File: src/rtl/countdown_timer.sv
// Loadable down-counter with terminal-count detection, one-shot or periodic reload.
// Terminal is detected at 1 so the count never wraps below zero.
module countdown_timer #(
   parameter int WIDTH = 5
) (
   input  logic             clk,
   input  logic             reset,
   input  logic             load,
   input  logic [WIDTH-1:0] load_value,
   input  logic             enable,
   input  logic             mode,
   input  logic             stop,
   output logic [WIDTH-1:0] count,
   output logic             busy,
   output logic             expired
);

   typedef enum logic {
      IDLE = 1'b0,
      RUN  = 1'b1
   } state_t;

   localparam logic [WIDTH-1:0] ZERO_C = {WIDTH{1'b0}};
   localparam logic [WIDTH-1:0] ONE_C  = WIDTH'(1'b1);

   state_t           state_r;
   state_t           next_state_s;
   logic [WIDTH-1:0] count_r;
   logic [WIDTH-1:0] next_count_s;
   logic [WIDTH-1:0] reload_r;
   logic [WIDTH-1:0] next_reload_s;
   logic             expired_r;
   logic             next_expired_s;
   logic             busy_r;

   // State, count, reload and output registers.
   always_ff @(posedge clk or posedge reset) begin
      if (reset) begin
         state_r   <= IDLE;
         count_r   <= ZERO_C;
         reload_r  <= ZERO_C;
         expired_r <= 1'b0;
         busy_r    <= 1'b0;
      end else begin
         state_r   <= next_state_s;
         count_r   <= next_count_s;
         reload_r  <= next_reload_s;
         expired_r <= next_expired_s;
         busy_r    <= (next_state_s == RUN);
      end
   end

   // Next-state logic: load > stop > decrement/expiry > hold.
   always_comb begin
      next_state_s   = state_r;
      next_count_s   = count_r;
      next_reload_s  = reload_r;
      next_expired_s = 1'b0;

      if (load) begin
         next_reload_s = load_value;
         if (load_value != ZERO_C) begin
            next_count_s = load_value;
            next_state_s = RUN;
         end else begin
            // Zero load expires immediately without entering RUN.
            next_count_s   = ZERO_C;
            next_state_s   = IDLE;
            next_expired_s = 1'b1;
         end
      end else if (stop) begin
         next_state_s = IDLE;
      end else begin
         case (state_r)
            RUN: begin
               if (enable) begin
                  if (count_r == ONE_C) begin
                     next_expired_s = 1'b1;
                     if (mode) begin
                        next_count_s = reload_r;
                     end else begin
                        next_count_s = ZERO_C;
                        next_state_s = IDLE;
                     end
                  end else begin
                     next_count_s = count_r - ONE_C;
                  end
               end else begin
                  next_count_s = count_r;
               end
            end
            IDLE: begin
               next_state_s = IDLE;
            end
            default: begin
               next_state_s = IDLE;
            end
         endcase
      end
   end

   assign count   = count_r;
   assign busy    = busy_r;
   assign expired = expired_r;

endmodule

File: config.mk
export PLATFORM = asap7
export DESIGN_NAME = countdown_timer
export DESIGN_NICKNAME = d
export VERILOG_FILES = /design/src/rtl/countdown_timer.sv
export SDC_FILE = /design/constraint.sdc
export NUM_CORES = 1
export LEC_CHECK = 0
export BUFFER_PORTS_ARGS = -buffer_cell BUFx2_ASAP7_75t_R
export CAP_MARGIN = 15
export CELL_PAD_IN_SITES_DETAIL_PLACEMENT = 0
export CELL_PAD_IN_SITES_GLOBAL_PLACEMENT = 2
export CORE_MARGIN = 1
export CORE_UTILIZATION = 31
export CORNER = BC
export DETAILED_ROUTE_END_ITERATION = 8
export PLACE_DENSITY = 0.74
export SYNTH_ARGS = -nofsm -noshare
export SYNTH_HDL_FRONTEND = slang
export SYNTH_SLANG_ARGS = --single-unit
File: constraint.sdc
# times in ps, capacitances in fF
create_clock -name clk -period 150 [get_ports clk]
set_input_delay 15 -clock clk [delete_from_list [all_inputs] [get_ports clk]]
set_output_delay 15 -clock clk [all_outputs]
set_load 2 [all_outputs]
File: asap7_excerpts/config.mk
# From asap7/config.mk (excerpt)
# The design's config.mk overrides what is set with ?=.
export DONT_USE_CELLS          = *x1p*_ASAP7* *xp*_ASAP7*
export DONT_USE_CELLS          += SDF* ICG*
export IO_PLACER_H             ?= M4
export IO_PLACER_V             ?= M5
export MIN_ROUTING_LAYER       ?= M2
export MIN_CLK_ROUTING_LAYER   ?= M4
export MAX_ROUTING_LAYER       ?= M7
File: asap7_excerpts/tech.lef
# From asap7/lef/asap7_tech_1x_201209.lef (excerpt)
LAYER M2
  TYPE ROUTING ;
  DIRECTION HORIZONTAL ;
  WIDTH 0.018 ;
  PITCH 0.045 0.036 ;
END M2
LAYER M3
  TYPE ROUTING ;
  DIRECTION VERTICAL ;
  PITCH 0.036 ;
  WIDTH 0.018 ;
END M3
LAYER M4
  TYPE ROUTING ;
  DIRECTION HORIZONTAL ;
  PITCH 0.048 ;
  WIDTH 0.024 ;
END M4
LAYER M5
  TYPE ROUTING ;
  DIRECTION VERTICAL ;
  PITCH 0.048 ;
  WIDTH 0.024 ;
END M5
LAYER M6
  TYPE ROUTING ;
  DIRECTION HORIZONTAL ;
  PITCH 0.064 ;
  WIDTH 0.032 ;
END M6
LAYER M7
  TYPE ROUTING ;
  DIRECTION VERTICAL ;
  PITCH 0.064 ;
  WIDTH 0.032 ;
  TYPE ROUTING ;
  DIRECTION VERTICAL ;
END M7
# From asap7/lef/asap7sc7p5t_28_R_1x_220121a.lef (excerpt)
SITE asap7sc7p5t
  CLASS CORE ;
  SIZE 0.054 BY 0.270 ;
END asap7sc7p5t
File: asap7_excerpts/setRC.tcl
# From asap7/setRC.tcl (excerpt)
# Resistance in kohm and capacitance in fF, per um of wire. Final timing uses extracted values instead.
set_layer_rc -layer M2 -resistance 4.62311E-02 -capacitance 1.84542E-01
set_layer_rc -layer M3 -resistance 3.63251E-02 -capacitance 1.53955E-01
set_layer_rc -layer M4 -resistance 2.03083E-02 -capacitance 1.89434E-01
set_layer_rc -layer M5 -resistance 1.93005E-02 -capacitance 1.71593E-01
set_layer_rc -layer M6 -resistance 1.18619E-02 -capacitance 1.76146E-01
set_layer_rc -layer M7 -resistance 1.25311E-02 -capacitance 1.47030E-01
set_wire_rc -signal -resistance 3.23151E-02 -capacitance 1.73323E-01
set_wire_rc -clock -resistance 5.13971E-02 -capacitance 1.44549E-01
File: asap7_excerpts/cells.lib
/* Excerpt of the cell library that the flow read, with its values unchanged. Cells: for some kinds
   of gate, the type with the most instances after synthesis of run 1. It also covers part of the
   worst setup path after layout of run 1. Some of that path's arcs have their delay table, with
   only the index points near the path's slews and loads. Of an arc's conditions, only those that
   set its delay on the path are kept. Units and nominal conditions, the same in each file, are
   given once. Other cells, attributes and tables are omitted. */
/* asap7/lib/NLDM/asap7sc7p5t_AO_RVT_FF_nldm_211120.lib.gz */
library (asap7sc7p5t_AO_RVT_FF_nldm_211120) {
  delay_model : table_lookup;
  capacitive_load_unit (1,ff);
  leakage_power_unit : "1pW";
  time_unit : "1ps";
  voltage_unit : "1V";
  nom_temperature : 0;
  nom_voltage : 0.77;
  operating_conditions (PVT_0P77V_0C) {
    process : 1;
    temperature : 0;
    voltage : 0.77;
  }
  lu_table_template (delay_template_7x7_x1) {
    variable_1 : input_net_transition;
    variable_2 : total_output_net_capacitance;
  }
  cell (AO22x2_ASAP7_75t_R) {
    area : 0.1458;
    pin (Y) {
      direction : output;
      function : "(A1 * A2) + (B1 * B2)";
      timing () {
        related_pin : "B1";
        timing_sense : positive_unate;
        timing_type : combinational;
        when : "(!A1 * A2 * B2)";
        cell_rise (delay_template_7x7_x1) {
          index_1 ("10, 20");
          index_2 ("1.44, 2.88");
          values ( \
            "16.7206, 19.3644", \
            "18.498, 21.1497" \
          );
        }
      }
    }
    pin (A1) {
      direction : input;
      capacitance : 0.572704;
      rise_capacitance : 0.572704;
      fall_capacitance : 0.572347;
    }
    pin (A2) {
      direction : input;
      capacitance : 0.622443;
      rise_capacitance : 0.615006;
      fall_capacitance : 0.622443;
    }
    pin (B1) {
      direction : input;
      capacitance : 0.609381;
      rise_capacitance : 0.609381;
      fall_capacitance : 0.601837;
    }
    pin (B2) {
      direction : input;
      capacitance : 0.648766;
      rise_capacitance : 0.648766;
      fall_capacitance : 0.64873;
    }
  }
}
/* asap7/lib/NLDM/asap7sc7p5t_INVBUF_RVT_FF_nldm_220122.lib.gz */
library (asap7sc7p5t_INVBUF_RVT_FF_nldm_211120) {
  cell (INVx1_ASAP7_75t_R) {
    area : 0.04374;
    leakage_power () {
      value : 32.6162;
    }
    pin (Y) {
      direction : output;
      function : "!A";
    }
    pin (A) {
      direction : input;
      capacitance : 0.683716;
      rise_capacitance : 0.683678;
      fall_capacitance : 0.683716;
    }
  }
}
/* asap7/lib/NLDM/asap7sc7p5t_OA_RVT_FF_nldm_211120.lib.gz */
library (asap7sc7p5t_OA_RVT_FF_nldm_211120) {
  lu_table_template (delay_template_7x7_x1) {
    variable_1 : input_net_transition;
    variable_2 : total_output_net_capacitance;
  }
  cell (OA21x2_ASAP7_75t_R) {
    area : 0.10206;
    leakage_power () {
      value : 118.393;
    }
    pin (Y) {
      direction : output;
      function : "(A1 * B) + (A2 * B)";
    }
    pin (A1) {
      direction : input;
      capacitance : 0.618357;
      rise_capacitance : 0.61012;
      fall_capacitance : 0.618357;
    }
    pin (A2) {
      direction : input;
      capacitance : 0.64849;
      rise_capacitance : 0.64849;
      fall_capacitance : 0.648421;
    }
    pin (B) {
      direction : input;
      capacitance : 0.636321;
      rise_capacitance : 0.636321;
      fall_capacitance : 0.629252;
    }
  }
  cell (OAI21x1_ASAP7_75t_R) {
    area : 0.11664;
    pin (Y) {
      direction : output;
      function : "(!A1 * !A2) + (!B)";
      timing () {
        related_pin : "A2";
        timing_sense : negative_unate;
        timing_type : combinational;
        cell_rise (delay_template_7x7_x1) {
          index_1 ("10, 20, 40");
          index_2 ("0.72, 1.44, 2.88");
          values ( \
            "8.79694, 10.7015, 14.4116", \
            "10.6223, 12.7978, 16.8088", \
            "13.2696, 15.9262, 20.5735" \
          );
        }
      }
    }
    pin (A1) {
      direction : input;
      capacitance : 1.23921;
      rise_capacitance : 1.23921;
      fall_capacitance : 1.22492;
    }
    pin (A2) {
      direction : input;
      capacitance : 1.07892;
      rise_capacitance : 1.07761;
      fall_capacitance : 1.07892;
    }
    pin (B) {
      direction : input;
      capacitance : 1.37889;
      rise_capacitance : 1.37827;
      fall_capacitance : 1.37889;
    }
  }
}
/* asap7/lib/NLDM/asap7sc7p5t_SIMPLE_RVT_FF_nldm_211120.lib.gz */
library (asap7sc7p5t_SIMPLE_RVT_FF_nldm_250407) {
  lu_table_template (delay_template_7x7) {
    variable_1 : input_net_transition;
    variable_2 : total_output_net_capacitance;
  }
  cell (NAND2x2_ASAP7_75t_R) {
    area : 0.1458;
    pin (Y) {
      direction : output;
      function : "(!A) + (!B)";
      timing () {
        related_pin : "B";
        timing_sense : negative_unate;
        timing_type : combinational;
        cell_fall (delay_template_7x7) {
          index_1 ("20, 40, 80");
          index_2 ("1.44, 2.88");
          values ( \
            "7.66387, 10.1078", \
            "9.16517, 12.4305", \
            "10.6479, 14.888" \
          );
        }
      }
    }
    pin (A) {
      direction : input;
      capacitance : 2.09909;
      rise_capacitance : 2.09909;
      fall_capacitance : 2.03619;
    }
    pin (B) {
      direction : input;
      capacitance : 2.22176;
      rise_capacitance : 2.21795;
      fall_capacitance : 2.22176;
    }
  }
  cell (OR5x2_ASAP7_75t_R) {
    area : 0.13122;
    pin (Y) {
      direction : output;
      function : "(A) + (B) + (C) + (D) + (E)";
      timing () {
        related_pin : "E";
        timing_sense : positive_unate;
        timing_type : combinational;
        cell_fall (delay_template_7x7) {
          index_1 ("5, 10, 20");
          index_2 ("2.88, 5.76, 11.52");
          values ( \
            "42.3403, 48.0643, 57.3065", \
            "43.2119, 48.9314, 58.1752", \
            "44.6497, 50.3752, 59.6173" \
          );
        }
      }
    }
    pin (A) {
      direction : input;
      capacitance : 0.567263;
      rise_capacitance : 0.567263;
      fall_capacitance : 0.565762;
    }
    pin (B) {
      direction : input;
      capacitance : 0.522543;
      rise_capacitance : 0.511176;
      fall_capacitance : 0.522543;
    }
    pin (C) {
      direction : input;
      capacitance : 0.520554;
      rise_capacitance : 0.508496;
      fall_capacitance : 0.520554;
    }
    pin (D) {
      direction : input;
      capacitance : 0.52043;
      rise_capacitance : 0.507623;
      fall_capacitance : 0.52043;
    }
    pin (E) {
      direction : input;
      capacitance : 0.562403;
      rise_capacitance : 0.54886;
      fall_capacitance : 0.562403;
    }
  }
}
/* asap7/lib/NLDM/asap7sc7p5t_SEQ_RVT_FF_nldm_220123.lib */
library (asap7sc7p5t_SEQ_RVT_FF_nldm_220123) {
  lu_table_template (delay_template_7x7) {
    variable_1 : input_net_transition;
    variable_2 : total_output_net_capacitance;
  }
  cell (DFFASRHQNx1_ASAP7_75t_R) {
    area : 0.37908;
    leakage_power () {
      value : 190.671;
    }
    pin (QN) {
      direction : output;
      function : "IQN";
      timing () {
        related_pin : "CLK";
        timing_sense : non_unate;
        timing_type : rising_edge;
        cell_rise (delay_template_7x7) {
          index_1 ("10, 20");
          index_2 ("1.44, 2.88, 5.76, 11.52");
          values ( \
            "42.001, 47.8334, 57.5094, 74.0094", \
            "44.7092, 50.5411, 60.2201, 76.7139" \
          );
        }
      }
    }
    pin (CLK) {
      direction : input;
      capacitance : 0.503152;
      rise_capacitance : 0.503152;
      fall_capacitance : 0.502958;
    }
    pin (D) {
      direction : input;
      capacitance : 0.623429;
      rise_capacitance : 0.623429;
      fall_capacitance : 0.620511;
    }
    pin (RESETN) {
      direction : input;
      capacitance : 0.802909;
      rise_capacitance : 0.802909;
      fall_capacitance : 0.800303;
    }
    pin (SETN) {
      direction : input;
      capacitance : 1.16446;
      rise_capacitance : 1.16211;
      fall_capacitance : 1.16446;
    }
    ff (IQN,IQNN) {
      clear : "!SETN";
      clocked_on : "CLK";
      next_state : "!D";
      preset : "!RESETN";
    }
  }
}
# [The excerpt's cells in the synthesized netlist of run 1]
[synth_cell_usage] cell="INVx1" count=14 area_um2=0.612
[synth_cell_usage] cell="DFFASRHQNx1" count=12 area_um2=4.549
[synth_cell_usage] cell="OA21x2" count=9 area_um2=0.919
[synth_cell_usage] cell="AO22x2" count=1 area_um2=0.146
[synth_cell_usage] cell="NAND2x2" count=1 area_um2=0.146
[synth_cell_usage] cell="OR5x2" count=1 area_um2=0.131
[synth_cell_usage] cell="OAI21x1" count=1 area_um2=0.117
[synth_cell_usage] cell="other types (22)" count=46 area_um2=4.666
[synth_cell_usage] cell="all cells" count=85 area_um2=11.285

# [Cell delays on the worst setup path of the routed design of run 1]
# Extracted parasitics: loads include the wires, and delays are computed at the effective capacitance, not at the whole load.
[layout_launch] path_kind="register to register" launch_clock_arrival_ps=29.5
[layout_path_arcs] cell="DFFASRHQNx1" arc="CLK to QN" edges="rise to rise" wire_delay_in_ps=0.0 input_transition_ps=15.6 fanout=5 load_cap_fF=5.28 arc_delay_ps=57.3
[layout_path_arcs] cell="NAND2x2" arc="B to Y" edges="rise to fall" wire_delay_in_ps=0.3 input_transition_ps=42.3 fanout=1 load_cap_fF=0.64 arc_delay_ps=7.4
[layout_path_arcs] cell="OR5x2" arc="E to Y" edges="fall to fall" wire_delay_in_ps=0.0 input_transition_ps=10.4 fanout=4 load_cap_fF=4.95 arc_delay_ps=46.9
[layout_path_arcs] cell="OAI21x1" arc="A2 to Y" edges="fall to rise" wire_delay_in_ps=0.6 input_transition_ps=25.1 fanout=1 load_cap_fF=0.65 arc_delay_ps=11.1
[layout_path_arcs] cell="AO22x2" arc="B1 to Y" edges="rise to rise" wire_delay_in_ps=0.0 input_transition_ps=13.8 fanout=1 load_cap_fF=0.74 arc_delay_ps=16.1
[layout_path_end] arrival_ps=169.3 t_required_ps=167.1 path_slack_ps=-2.2

==> metrics, run 1 <==
Syn Std Cell Area 11.3 um^2; layer with the highest usage M2; grt ovf 0; NumNets Final approximately 140; GP Congestion 0.489; total clock sinks 12; asr flop ratio synth 100%; Root Buffer BUFx2; Power per Cell Area just under 20000 nW/um^2; Port Buffer Count 17; Post-Syn Instances 85; FMAX 6570 MHz; Boundary Pins 18; crit end category flop; CTS tree done; total core area 35.6 um^2; M2 Usage GRT 10.6%; Row Count 22; setup_tns -3.17 ps; via count 867; Worst-Skew Late Latency approximately 30 ps; Rel. slew slack 76.0%; clk buf depth 2; DR DRC count 0; fin util 42.3%; Area Overhead vs Synth 33.3%; static leakage 7.23 nW; Synth Flop Type DFFASRHQNx1; initial DRC count 16; maxcap violations 0; hold slack 0.696 ps; Slew Viols, Final 0; n_diodes 0; gr usage total approximately 4.7%; share of cells above drive strength 1 47.2%; TritonCTS buffer count 3; Hold Fails Final Rpt 0; synth unique cells 29; register bit total from synthesis 12; fill count 183; DP Wirelength about 180 um; Die ar. 64.5 um^2; M3 GRT Util 8.75%; vias in the first global route between 800 and 900; total wire length 228 um; endpoints failing setup 3; routing usage on M4 1.89%; Crit Path Category reg2reg; maximum level of the CTS H-tree 1; VDD IR-drop max 3.71 mV; Final Skew 1.60 ps; unrepaired setup endpoints after global routing yes; die height 8.03 um; final worst slack -2.18 ps; initial core utilization approximately a third; die width 8.03 um; outcome finished, violations left; syn_area_per_cell roughly 0.13 um^2; first-pass detailed-route iteration total 3; pin count of the biggest net entering global routing 13; final period utilization 101%; Routed Antenna Nets 0; Yosys warning count 1; Max FO, Critical Path 5; worst slew pin tran 76.7 ps; min Tclk post-route around 150 ps; WP data arrival 169 ps; sequential share of the synthesized area ~40%; Crit path required time 167 ps; Worst setup SP type flop; routed length per placed instance between 1 and 1.5 um; vias per cell 5.19; worst hold path class in2reg; failing checks setup timing; Worst-path clk slew 16 ps; global-route wire length before repair 383 um
==> kinds of logic after synthesis <==
group,count (synthesis),synth area share (%)
buffers and inverters,22,11.8
and+or+nand+nor,26,22.1
AOI/OAI and AO/OA,21,21.2
other,1,0.388
DFF,12,40.3
xor gates and xnor gates,3,4.26
==> stage by stage <==
step	worst slack [ps]	cell area, um^2	instances	power, mW
global route	-5.60	15.0	167	0.305
detailed placement	0.0614	14.5	160	0.226
CTS	-1.75	14.8	164	0.292
finish	-2.18	15.0	167	0.295
floorplan	-4.52	11.8	96	0.201
global placement	-0.245	14.5	160	0.226
==> worst max-delay path, stage by stage (launching register included) <==
cell and delay [ps]:
DFFASRHQNx1 57, NAND2x2 7, OR5x2 47, OAI21x1 11
AO22x2 16
==> cells in the final DEF (no fill, tap or decap), drive strengths merged <==
cell / n
TIEHI: 12
OAI21: 1
AND3: 2
AO32: 1
OR5: 2
OA21: 9
OR3: 4
AO21: 3
AOI21: 1
NOR2: 4
DFFASRHQN: 12
NAND2: 5
OAI22: 1
INV: 17
XOR2: 1
BUF: 32
AO22: 2
OR2: 5
AOI22: 3
XNOR2: 2
AND4: 4
==> layer usage <==
| metal | up-vias | routed length [um] |
|---|---|---|
| M2 | 468 | 95 |
| M6 | 0 | 0 |
| M3 | 42 | 104 |
| M7 | - | 0 |
| M5 | 0 | 8 |
| M4 | 12 | 19 |
| M1 | 345 | - |
==> cells in the mapped netlist, drive strengths merged, types with 2 or more instances <==
cell type  number  area, um^2
INV            17       0.802
DFFASRHQN      12        4.55
OA21            9       0.919
BUF             5       0.525
NAND2           5       0.496
OR2             5       0.437
AND4            4       0.437
NOR2            4       0.350
OR3             4       0.350
AO21            3       0.262
AOI22           3       0.437
AND3            2       0.175
AO22            2       0.277
OR5             2       0.248
XNOR2           2       0.321
==> cell type report <==
class,instances,area (um^2),share of cell area (%)
clock buffer,3,0.219,1.45
inverter,17,0.816,5.43
multi-input combinational,50,5.37,35.7
sequential,12,4.55,30.2
tap,44,1.28,8.53
tie,12,0.525,3.49
timing repair buffer,29,2.29,15.2
==> sequential cells by signal, summed over array words and instances (netlist names) <==
name / count
reload_r: 5
busy: 1
count: 5
expired: 1
==> final timing paths <==
kind / cells after the start / slack, ps / endpoint / startpoint
min reg2reg: 2 / 47 / reload_r[0] / reload_r[0]
max reg2reg: 4 / -2 / count[1] / count[2]
min: 2 / 0.7 / count[0] / load_value[0]
min in group asynchronous: 3 / 11 / count[4] / reset
max: 4 / -2 / count[1] / count[2]
max in group asynchronous: 3 / 124 / expired / reset
==> where the power goes <==
group	leakage [nW]	total (mW)	switching (mW)	internal, mW
clock network	0.130	0.0654	0.0383	0.0271
logic	5.66	0.103	0.0470	0.0563
registers	1.44	0.127	0.0150	0.112
==> repair_timing <==
action                                  in CTS  in global routing
pin swaps                                    1                  1
endpoints found under the hold margin        0                  1
setup buffers                                1                  2
hold buffers                                 0                  1
gates resized for setup                      0                  2
endpoints found under the setup margin       5                  6
Power figures use the tool's default switching activity.
==> run 2: changes to the inputs <==
==> constraint.sdc (replaced) <==
# times in ps, capacitances in fF
create_clock -name clk -period 150 [get_ports clk]
set_input_delay 30 -clock clk [delete_from_list [all_inputs] [get_ports clk]]
set_output_delay 30 -clock clk [all_outputs]
set_load 2 [all_outputs]
==> run 2 against run 1 <==
Net effect: the run still ends with setup timing unresolved; sequential share of layout area shrank 1.1 points; count of clock-buffer cells in the layout grew 1; worst setup slack lost 2.3 ps; critical path type is now reg2out; largest cell class unchanged.
==> metrics, run 2 (synthesis results as in run 1) <==
outcome finished, violations left; failing checks setup timing; global-route wire length before repair 410 um (+7.0%); maxcap violations 0 (unchanged); Post-Layout Cell Count 170 (+1.8%); Post-Place Cells 160 (unchanged); Boundary Pins 18 (unchanged); Gate power share 34.5% (-0.5 points); DP Wirelength 188 um (+3.7%); Hold Fails Final Rpt 0 (unchanged); most frequent cells in the layout BUFx2 (16), BUFx3 (15), INVx1 (13); vias per cell 5.09 (-1.9%); Top Layer Used M5; Internal 0.233 mW (+19%); most common cell after layout, fill and taps aside BUFx2; TritonCTS buffer count 3 (unchanged); setup_tns -10.1 ps (-6.97 ps); Crit path required time 120 ps (-47 ps); grt ovf 0 (unchanged); total clock sinks 12 (unchanged); NumNets Final 138 (+1.5%); die height 8.03 um (unchanged); CP max stage delay 58 ps (about the same); pin count of the biggest net entering global routing 13 (unchanged); sequential power share 36.4% (-6.5 points); DR DRC count 0 (unchanged); Slew Viols, Final 0 (unchanged); share of cells above drive strength 1 48.4% (+1.3 points); CTS tree done; Worst setup SP type flop; worst path cell trace INVx3 > BUFx6f > BUFx6f; switching share of power 31.3% (-2.7 points); n_diodes 0 (unchanged); routed length per placed instance 1.42 um (+3.8%); FMAX 6470 MHz (-1.5%); Area Overhead vs Synth 38.5%; M2 Routed Length 98 um (+3.2%); Root Buffer BUFx2; worst slew pin tran 79.6 ps (+2.92 ps); clock power share 29.1% (+7.0 points); Final Skew 2.01 ps (+0.412 ps); Die ar. 64.5 um^2 (unchanged); VDD IR-drop max 4.34 mV (+17%); Power per Cell Area 21700 nW/um^2 (+11%); Row Count 22 (unchanged); Worst-path clk slew 18 ps (+2 ps); die width 8.03 um (unchanged); min Tclk post-route 155 ps (+2.33 ps); Max FO, Critical Path 5 (unchanged); clk buf depth 2 (unchanged); M4 WL 18 um (-5.3%); Crit Path Category reg2out; Reg2Reg Setup Slack -2 ps (about the same); Worst-Skew Late Latency 31 ps (about the same); initial DRC count 15 (-1); via count 866 (-0.12%); CP max stage cell DFFASRHQNx1; total core area 35.6 um^2 (unchanged); vias in the first global route 883 (+4.9%); final worst slack -4.50 ps (-2.33 ps); maximum level of the CTS H-tree 1 (unchanged); total wire length 241 um (+5.7%); first-pass detailed-route iteration total 3 (unchanged); initial core utilization 31.7% (unchanged); CP most frequent cell BUFx6f; worst hold path class in2reg; Rel. slew slack 75.1% (-0.91 points); static leakage 7.81 nW (+8.1%); switching power total 0.106 mW (+5.9%); GP Congestion 0.484 (-1.1%); Post-CTS Hold Fix Bufs 0 (unchanged); endpoints failing setup 5 (+2); Routed Antenna Nets 0 (unchanged); M3 Routed Length 113 um (+8.7%); Port Buffer Count 17 (unchanged); crit end category primary output; gr usage total 5.01% (+0.31 points); WP data arrival 125 ps (-45 ps); unrepaired setup endpoints after global routing yes; final period utilization 103% (+1.6 points)
run 2: cell types whose count changed in the layout (fill, tap and decap cells not counted), sizes merged:
cell | before | now
BUF | 32 | 35
run 2: worst max-delay path, delay by kind of cell, from the launching register on:
kind / cells / cell delay (ps)
flip-flops: 1 / 58
buffers and inverters: 3 / 35
run 2: final timing paths:
| kind | startpoint | end | cells past startpoint |
|---|---|---|---|
| min in group asynchronous | reset | count[2] | 2 |
| worst min-delay path | load_value[0] | count[0] | 2 |
| worst max-delay path | count[1] | count[1] | 3 |
| worst min register to register | reload_r[0] | reload_r[0] | 2 |
| worst max register to register | count[1] | count[4] | 4 |
| max in group asynchronous | reset | reload_r[4] | 2 |
run 2: cell type report:
| cell class | instances | area, um^2 |
|---|---|---|
| multi-input combinational | 50 | 5.37 |
| fill | 215 | 20.0 |
| clock buffer | 4 | 0.394 |
| sequential | 12 | 4.55 |
| inverter | 17 | 0.816 |
| tie | 12 | 0.525 |
| timing repair buffer | 31 | 2.70 |
| tap | 44 | 1.28 |
run 2: stage by stage:
step	util, %	hold slack [ps]	total power [mW]	setup WS (ps)	area, um^2
final	43.9	14.5	0.339	-4.50	15.6
after global routing	43.9	14.2	0.350	-7.85	15.6
after CTS	43.5	14.4	0.338	-4.03	15.5
after detailed placement	40.6	46.8	0.226	-0.438	14.5
after global placement	40.6	46.9	0.226	-0.204	14.5
after floorplan	-	31.1	0.201	-4.52	11.8
run 2: routing by layer:
metal	up-vias	track usage, %
M7	-	0
M2	468	10.8
M4	12	1.76
M3	36	9.78
M6	0	0
M1	350	-
M5	0	2.25
run 2: timing repair:
item / in CTS / in global routing
pin swaps: 1 / 2
gates resized for setup: 6 / 3
hold endpoints to repair: 0 / 0
setup buffers: 5 / 2
endpoints found under the setup margin: 8 / 9
run 2: power by group through the flow:
stage | Clock [mW] | Sequential (mW) | Combinational, mW
detailed placement | 0 | 0.129 | 0.0969
floorplan | 0 | 0.124 | 0.0763
finish | 0.0988 | 0.123 | 0.117
CTS | 0.0997 | 0.123 | 0.114
global route | 0.103 | 0.124 | 0.123
global placement | 0 | 0.129 | 0.0967
